## config.mk

```make
export PLATFORM = ihp-sg13g2
export DESIGN_NAME = hamming_rx_flat
export DESIGN_NICKNAME = d
export VERILOG_FILES = /design/src/rtl/hamming_rx_if.sv /design/src/rtl/hamming_rx.sv /design/src/flat_wrapper.sv
export SDC_FILE = /design/constraint.sdc
export NUM_CORES = 1
export LEC_CHECK = 0
export BUFFER_PORTS_ARGS = -buffer_cell sg13g2_buf_2
export CELL_PAD_IN_SITES_DETAIL_PLACEMENT = 1
export CELL_PAD_IN_SITES_GLOBAL_PLACEMENT = 1
export CORE_AREA = 20 20 100 103
export DETAILED_ROUTE_END_ITERATION = 8
export DIE_AREA = 0 0 120 123
export HOLD_SLACK_MARGIN = 0.15
export MAX_ROUTING_LAYER = Metal4
export PLACE_DENSITY_LB_ADDON = 0.1
export SYNTH_ARGS = -nofsm -noshare
export SYNTH_HDL_FRONTEND = slang
export SYNTH_SLANG_ARGS = --single-unit
```

## constraint.sdc

```tcl
create_clock -name clk -period 1.2 [get_ports clk]
set_input_delay 0 -clock clk [delete_from_list [all_inputs] [get_ports clk]]
set_output_delay 0 -clock clk [all_outputs]
set_load 0.03 [all_outputs]
```

## src/rtl/hamming_rx_if.sv

```systemverilog
// Serial Hamming(7,4) receiver bus: serial input qualified by strobe,
// decoded frame outputs and status pulses.
interface hamming_rx_if;
  logic       data_line;
  logic       strobe;
  logic [1:7] data_out;
  logic [3:0] nibble;
  logic       valid;
  logic       err_corr;
  logic       frame_err;
  logic [7:0] err_cnt;

  modport master (
    output data_line, strobe,
    input  data_out, nibble, valid, err_corr, frame_err, err_cnt
  );

  modport slave (
    input  data_line, strobe,
    output data_out, nibble, valid, err_corr, frame_err, err_cnt
  );
endinterface

```

## src/rtl/hamming_rx.sv

```systemverilog
// Serial Hamming(7,4) frame receiver.
// Collects 7 strobe-qualified bits (bit 1 first), computes the syndrome and
// registers the codeword, data nibble and error flag; counts frames with a
// nonzero syndrome (saturating at 255).
// Build option HAMMING_CORRECT_EN: when defined, the bit addressed by a
// nonzero syndrome is inverted before data_out/nibble are registered.
//
// state | meaning
// IDLE  | waiting for strobe; strobe high samples bit 1
// SHIFT | collecting bits 2..7; strobe low aborts the frame
// DONE  | valid high; strobe high samples bit 1 of the next frame
module hamming_rx (
  input  logic clk,
  input  logic rst,
  hamming_rx_if.slave bus
);

  typedef enum logic [1:0] {IDLE, SHIFT, DONE} state_t;

  state_t     state, state_nxt;
  logic [2:0] bit_cnt;
  logic [5:0] hold;
  logic [1:7] cw;
  logic [1:7] cw_fix;
  logic [2:0] syn;
  logic       start, shift, last, abort;

  // Bits 1..6 live in hold (bit 1 at the MSB); bit 7 is taken straight
  // from the line on the completing edge.
  assign cw = {hold, bus.data_line};

  assign syn[0] = cw[1] ^ cw[3] ^ cw[5] ^ cw[7];
  assign syn[1] = cw[2] ^ cw[3] ^ cw[6] ^ cw[7];
  assign syn[2] = cw[4] ^ cw[5] ^ cw[6] ^ cw[7];

  assign bus.valid = (state == DONE);

  // State register.
  always_ff @(posedge clk or negedge rst) begin
    if (!rst) state <= IDLE;
    else      state <= state_nxt;
  end

  // Next-state and per-edge control strobes.
  always_comb begin
    state_nxt = state;
    start     = 1'b0;
    shift     = 1'b0;
    last      = 1'b0;
    abort     = 1'b0;
    case (state)
      IDLE: begin
        if (bus.strobe) begin
          start     = 1'b1;
          state_nxt = SHIFT;
        end
      end
      SHIFT: begin
        if (!bus.strobe) begin
          abort     = 1'b1;
          state_nxt = IDLE;
        end else if (bit_cnt == 3'd6) begin
          last      = 1'b1;
          state_nxt = DONE;
        end else begin
          shift = 1'b1;
        end
      end
      DONE: begin
        if (bus.strobe) begin
          start     = 1'b1;
          state_nxt = SHIFT;
        end else begin
          state_nxt = IDLE;
        end
      end
      default: state_nxt = IDLE;
    endcase
  end

  // Optional single-bit correction at the position named by the syndrome.
  always_comb begin
    cw_fix = cw;
`ifdef HAMMING_CORRECT_EN
    for (int i = 1; i <= 7; i++) begin
      if (syn == 3'(i)) cw_fix[i] = ~cw[i];
    end
`endif
  end

  // Bit counter and shift register for the frame in progress.
  always_ff @(posedge clk or negedge rst) begin
    if (!rst) begin
      bit_cnt <= 3'd0;
      hold    <= 6'd0;
    end else if (start) begin
      bit_cnt <= 3'd1;
      hold    <= {5'd0, bus.data_line};
    end else if (shift) begin
      bit_cnt <= bit_cnt + 3'd1;
      hold    <= {hold[4:0], bus.data_line};
    end else if (last || abort) begin
      bit_cnt <= 3'd0;
    end
  end

  // Frame results, held until the next completed frame, plus status pulses.
  always_ff @(posedge clk or negedge rst) begin
    if (!rst) begin
      bus.data_out  <= 7'd0;
      bus.nibble    <= 4'd0;
      bus.err_corr  <= 1'b0;
      bus.err_cnt   <= 8'd0;
      bus.frame_err <= 1'b0;
    end else begin
      bus.frame_err <= abort;
      if (last) begin
        bus.data_out <= cw_fix;
        bus.nibble   <= {cw_fix[3], cw_fix[5], cw_fix[6], cw_fix[7]};
        bus.err_corr <= |syn;
        if ((|syn) && (bus.err_cnt != 8'hFF)) bus.err_cnt <= bus.err_cnt + 8'd1;
      end
    end
  end

endmodule

```

## src/flat_wrapper.sv

```systemverilog
// flat-port wrapper written by rule: the top's interface ports become plain ports
module hamming_rx_flat 
  (clk, rst, bus_data_line, bus_strobe, bus_data_out, bus_nibble, bus_valid, bus_err_corr, bus_frame_err, bus_err_cnt);
  hamming_rx_if bus_i ();
  input  logic clk;
  input  logic rst;
  input wire logic [$bits(bus_i.data_line)-1:0] bus_data_line;
  input wire logic [$bits(bus_i.strobe)-1:0] bus_strobe;
  output wire logic [$bits(bus_i.data_out)-1:0] bus_data_out;
  output wire logic [$bits(bus_i.nibble)-1:0] bus_nibble;
  output wire logic [$bits(bus_i.valid)-1:0] bus_valid;
  output wire logic [$bits(bus_i.err_corr)-1:0] bus_err_corr;
  output wire logic [$bits(bus_i.frame_err)-1:0] bus_frame_err;
  output wire logic [$bits(bus_i.err_cnt)-1:0] bus_err_cnt;
  assign bus_i.data_line = bus_data_line;
  assign bus_i.strobe = bus_strobe;
  assign bus_data_out = bus_i.data_out;
  assign bus_nibble = bus_i.nibble;
  assign bus_valid = bus_i.valid;
  assign bus_err_corr = bus_i.err_corr;
  assign bus_frame_err = bus_i.frame_err;
  assign bus_err_cnt = bus_i.err_cnt;
  hamming_rx u_core (.clk(clk), .rst(rst), .bus(bus_i));
endmodule
```

==> results of run 1 <==
==> critical path, stage by stage (launching register included) <==
cell and delay (ns):
dfrbpq_2 0.21, buf_8 0.08, xnor2_1 0.19, nor4_2 0.10
mux2_2 0.21, buf_1 0.10, nor3_2 0.07, mux2_1 0.17
==> final cells by class <==
class                   count  area share [%]
multi-input cells          87           34.83
clock buffers               5           2.402
inverters                   5          0.9009
flip-flops and latches     28           45.53
repair buffers             51           16.34
==> registers in the layout, summed over array words and instances, names as in the netlist <==
register              cells
u_core.bus.err_cnt        8
u_core.hold               6
u_core.bus.data_out       4
u_core.bit_cnt            3
u_core.bus.nibble         3
u_core.state              2
u_core.bus.err_corr       1
u_core.bus.frame_err      1
==> repair_timing <==
action	in CTS	in global routing
pin swaps	6	11
setup buffers	0	7
resized for setup	4	4
hold buffers	5	0
gates cloned	0	0
endpoints found under the hold margin	9	0
setup endpoints to repair	8	15
==> cell usage after synthesis (all sizes together) <==
cell / n
xor2: 5
and2: 2
inv: 5
a21oi: 2
a22oi: 7
xnor2: 4
and4: 4
nor3: 7
mux2: 13
nor2: 2
nand4: 3
nor2b: 4
nand2: 12
a21o: 2
o21ai: 5
buf: 8
dfrbpq: 28
nor4: 3
nand2b: 8
nand3: 4
==> worst min-delay path by stage <==
stage | startpoint | end
6_report | bus_strobe | u_core.hold[3]
5_1_grt | bus_strobe | u_core.state[0]
4_1_cts | bus_strobe | u_core.state[0]
3_5_place_dp | bus_strobe | u_core.bus.frame_err
3_3_place_gp | bus_strobe | u_core.bus.frame_err
2_1_floorplan | rst | u_core.bit_cnt[0]
==> where the power goes <==
part	switching (mW)	internal [mW]
sequential	0.0396	1.34
clock	0.190	0.154
combinational	0.162	0.144
==> metal layers <==
layer / track usage [%] / vias up / share of wire (%)
Metal5: - / - / 0
Metal4: 0 / 0 / 0.53
Metal3: 6.536 / 10 / 40
Metal2: 11.59 / 487 / 59
Metal1: - / 565 / -
==> through the flow <==
step                util [%]  std cells  hold WS (ns)   TNS, ns
global placement       43.46        159        0.1981         0
global route           47.76        176        0.2323   -0.3168
finish                 47.76        176        0.1974  -0.06841
CTS                    46.16        169        0.1953         0
floorplan                  -        128       0.09701         0
detailed placement     43.46        159        0.2018  -0.05726
==> cell families (layout without fill, tap and decap cells) <==
logic type	Yosys count	after routing
muxes	13	13
AOI/OAI and AO/OA	16	16
DFF	28	28
xor gates and xnor gates	9	9
buffers and inverters	13	61
and+or+nand+nor	49	49
==> summary.md, run 1 <==
| Metric | Value |
|---|---|
| Status | finished with violations |
| Failing checks | setup timing |
| Final WS setup | -0.04052 ns |
| Start point of the critical path | u_core.hold[0] |
| Area of the die | 14,760 um2 |
| Vias/cell | between 6 and 7 |
| Crit path capture | u_core.bus.err_cnt[5] |
| Most frequent cells in the layout | dfrbpq_1 (26), buf_2 (25), buf_1 (19) |
| Sequential element share of the synthesized area | 54.16% |
| Avg Inst Size Synth | 19.79 um2 |
| Metal4 wire length | approximately 24 um |
| Antenna violations before repair | 0 |
| R2R Path Start | u_core.hold[0] |
| Max VDD drop | between 7 and 8 mV |
| Max Root-Sink Buffers | 2 |
| Post-synth cell types | 27 |
| Global Route Usage Sum | just over 6% |
| DRC | 0 |
| Syn Nets | about 130 |
| WL Metal3 | ~1800 um |
| Slew Viols, Final | 0 |
| Vias in the first global route | around 1,200 |
| Max cap viols | 0 |
| Pin count of the biggest net entering global routing | 9 |
| # fillers | roughly 430 |
| Detailed Place HPWL | 3414 um |
| Overflow after GRT | 0 |
| Fin crit period | approximately 1.2 ns |
| Routability congestion estimate | ~0.58 |
| CTS tree | done |
| Starting Density | ~40% |
| Power per cell area | around 670 nW/um2 |
| Skew final | 0.004685 ns |
| Worst skew pair latency | ~0.20 ns |
| Chip height | roughly 120 um |
| Simple-Gate Fraction of Synth Area | roughly a fifth |
| Register area | 1375 um2 |
| CP required | roughly 1.3 ns |
| Core area | 6325 um2 |
| # diodes | 0 |
| Xor/xnor share of the synthesized area | 5.158% |
| Total Wirelength | approximately 4600 um |
| WL/cell | approximately 26 um |
| CTS sink cnt | 28 |
| Final period utilization | 103.4% |
| Hold path cells | 6 |
| Unrepaired setup endpoints after global routing | true |
| Clock H-tree levels | 2 |
| CP Launch Type | flip-flop |
| Post-synthesis mux area share | 9.457% |
| Vias | approximately 1,100 |
| Final count of hold timing violations | 0 |
| Pins over their fanout limit | 0 |
| Critical setup path kind | reg2reg |
| Top-Level Pins | 26 |
| Post-DRT Antenna Nets | 0 |
| Top post-synthesis cells by area | dfrbpq_1 (54%), mux2_1 (7.9%), nand2_1 (3.4%) |
| Metal2 Wirelength | around 2700 um |
| Area after DPL | ~2700 um2 |
| Clock root cell | buf_4 |
| Drt pass-1 iters | 4 |
| Overall power | about 2 mW |
| N_taps | 0 |
| Multi-input gate area | around 1100 um2 |
| Worst path arrival time | about 1.3 ns |
| DR iter-0 viols | 52 |
| Reg2reg end | u_core.bus.err_cnt[5] |
| Reg clk slew, reported paths | ~0.050 ns |
| Area leader, netlist | dfrbpq_1 |
| Register-to-register setup slack | -0.04 ns |
| Die width | about 120 um |
| First-pass GRT wire length | 7236 um |
| CTS buffer count | 5 |
| Fraction of layout cells with a size suffix above 1 | between 20% and 30% |
| Layout area overhead | 19.27% |
| Commonest non-fill, non-tap cell in the layout | dfrbpq_1 |
| Hold Crit Class | in2reg |
| Highest clock rate | ~810 MHz |
| Row count | 21 |
| Max FO, Critical Path | 8 |
| Gate Count Post-Synth | between 100 and 150 |
| Worst Max-Slew Pin Slew | 0.2317 ns |
| Setup crit end kind | flip-flop |
| Port buffer count | 25 |
| R2R depth | 7 |
| Top cell type's share of synthesized area | between 50 and 60% |
| Nets | about 180 |
| Yosys warnings | 1 |
| Final setup viols | 3 |
| Compound-Gate Fraction of Synth Area | between 6 and 7% |
| Largest family of logic cells by synthesized area | simple AND/OR/NAND/NOR gates |
| Worst slew margin | 90.76% |
| Synth Cell Area | approximately 2500 um2 |
| Pleak | approximately 210 nW |
| Seq cells post-synth | 28 |
| Final Instance Area | roughly 3000 um2 |
| Pre-CTS setup slack | -0.03235 ns |
No activity file was read; power rests on OpenSTA's default activity.
==> run 2, diff against run 1 <==
SKIP_LAST_GASP = 1   (was default)
==> run 2 against run 1 <==
Clock skew hardly changed. Power is essentially flat. The run still ends with setup timing unresolved. Non-clock buffer count unchanged. Clock power about the same. Cell count did not move. First-iteration DRC count shrank 13%. Count of clock-buffer cells in the layout unchanged. Via count about the same. Die area unchanged. Routed wire length is 0.11% higher. Sequential power about the same. Critical path type unchanged.
==> summary.md, run 2 (same netlist as run 1, synthesis figures left out) <==
| Metric | Value |
|---|---|
| Worst Max-Slew Pin Slew | 0.2318 ns (+0.00006652 ns) |
| # diodes | 0 (unchanged) |
| Max FO, Critical Path | 8 (unchanged) |
| Final setup viols | 3 (unchanged) |
| Finished Layout Cells | 176 (unchanged) |
| Skew final | 0.004767 ns (+0.00008198 ns) |
| Pleak | 206.7 nW (about the same) |
| CP required | 1.29 ns (about the same) |
| Worst path arrival time | 1.33 ns (about the same) |
| Highest clock rate | 805.9 MHz (about the same) |
| Vias/cell | 6.028 (about the same) |
| Hold EP | u_core.hold[3] |
| N_taps | 0 (unchanged) |
| Worst slew margin | 90.76% (about the same) |
| Reg clk slew, reported paths | 0.05 ns (about the same) |
| R2R Path Start | u_core.hold[0] |
| Fraction of layout cells with a size suffix above 1 | 26.14% (unchanged) |
| Core area | 6325 um2 (unchanged) |
| Placed insts | 159 (unchanged) |
| Global Route Usage Sum | 6.084% (unchanged) |
| Vias in the first global route | 1,153 (unchanged) |
| Die width | 120 um (unchanged) |
| Clock H-tree levels | 2 (unchanged) |
| Final Instance Area | 3021 um2 (unchanged) |
| Hold path cells | 6 (unchanged) |
| CTS buffer count | 5 (unchanged) |
| Row count | 21 (unchanged) |
| Pins over their fanout limit | 0 (unchanged) |
| Unrepaired setup endpoints after global routing | true |
| R2R depth | 7 (unchanged) |
| Max FFs per register | 8 (unchanged) |
| CP Launch Type | flip-flop |
| First-pass GRT wire length | 7236 um (unchanged) |
| Total Wirelength | 4567 um (+0.11%) |
| Drt pass-1 iters | 4 (unchanged) |
| Max cap viols | 0 (unchanged) |
| DR iter-0 viols | 45 (-13%) |
| Clock root cell | buf_4 |
| Routability congestion estimate | 0.5805 (unchanged) |
| Final count of hold timing violations | 0 (unchanged) |
| Antenna violations before repair | 0 (unchanged) |
| Final core utilization | 47.76% (unchanged) |
| Critical setup path kind | reg2reg |
| Setup crit end kind | flip-flop |
| Worst Min Path Start | bus_strobe |
| Post-DRT Antenna Nets | 0 (unchanged) |
| Max Root-Sink Buffers | 2 (unchanged) |
| Reg2reg end | u_core.bus.err_cnt[5] |
| Most frequent cells in the layout | dfrbpq_1 (26), buf_2 (25), buf_1 (19) |
| Slew Viols, Final | 0 (unchanged) |
| Commonest non-fill, non-tap cell in the layout | dfrbpq_1 |
| Fin crit period | 1.241 ns (+0.0003024 ns) |
| CTS sink cnt | 28 (unchanged) |
| Register-to-register setup slack | -0.04 ns (about the same) |
| Area of the die | 14,760 um2 (unchanged) |
| Overflow after GRT | 0 (unchanged) |
| Top reg by flops | u_core.bus.err_cnt |
| Detailed Place HPWL | 3414 um (unchanged) |
| Hold Crit Class | in2reg |
| Power per cell area | 672.7 nW/um2 (about the same) |
| Starting Density | 40.05% (unchanged) |
| Layout area overhead | 19.27% (unchanged) |
| Start point of the critical path | u_core.hold[0] |
| Worst skew pair latency | 0.20 ns (about the same) |
| Pin count of the biggest net entering global routing | 9 (unchanged) |
| Max VDD drop | 7.328 mV (about the same) |
| Fin Setup TNS | -0.06867 ns (-0.0002624 ns) |
| WL/cell | 25.95 um (+0.11%) |
| Final WS setup | -0.04082 ns (-0.0003024 ns) |
| Top flop regs | u_core.bus.err_cnt x8, u_core.hold x6, u_core.bus.data_out x4 |
| CTS tree | done |
| Failing checks | setup timing |
| Nets | 182 (unchanged) |
| Top-Level Pins | 26 (unchanged) |
| Chip height | 123 um (unchanged) |
| DRC | 0 (unchanged) |
| Final period utilization | 103.4% (about the same) |
| Port buffer count | 25 (unchanged) |
| Status | finished with violations |
| Area after DPL | 2749 um2 (unchanged) |
| Vias | 1,061 (-0.094%) |
## run 2: cell counts in the layout (fill, tap and decap cells not counted)
Identical to the previous run, type by type.
## run 2: worst max path at each step
stage                            end
2_1_floorplan  u_core.bus.err_cnt[6]
3_3_place_gp   u_core.bus.err_cnt[6]
3_5_place_dp   u_core.bus.err_cnt[6]
4_1_cts        u_core.bus.err_cnt[6]
5_1_grt        u_core.bus.err_cnt[5]
6_report       u_core.bus.err_cnt[5]
## run 2: layer usage
layer | track usage [%] | wire length (um) | part of all wire (%) | vias up
Metal5 | - | 0 | 0 | -
Metal4 | 0 | 34 | 0.74 | 0
Metal3 | 6.536 | 1824 | 40 | 12
Metal2 | 11.59 | 2707 | 59 | 484
Metal1 | - | - | - | 565
## run 2: power by group
part	internal, mW	switching [mW]
Combinational	0.144	0.161
Sequential	1.34	0.0396
Clock	0.154	0.190
Total	1.64	0.390
## run 2: through the flow
stage	power [mW]	hold slack, ns	setup WS [ns]
floorplan	1.578	0.09701	0.06661
global placement	1.660	0.1981	0.01662
detailed placement	1.669	0.2018	-0.03235
CTS	2.023	0.1953	0.003792
global route	2.108	0.2323	-0.08646
finish	2.032	0.1969	-0.04082
## run 2: cell type report
class                      count  area (um2)
fill                         428        3304
sequential                    28        1375
multi-input combinational     87        1052
timing repair buffer          51       493.5
clock buffer                   5       72.58
inverter                       5       27.22
## run 2: critical path, stage by stage, from the launching register on
cell and delay (ns):
dfrbpq_2 0.21, buf_8 0.08, xnor2_1 0.19, nor4_2 0.10
mux2_2 0.21, buf_1 0.10, nor3_2 0.07, mux2_1 0.17
## run 2: what timing repair did
item / 4_1_cts / 5_1_grt
setup endpoints to repair: 8 / 15
resized for setup: 4 / 4
setup buffers: 0 / 7
pin swaps: 6 / 10
hold buffers: 5 / 0
hold endpoints to repair: 9 / 0
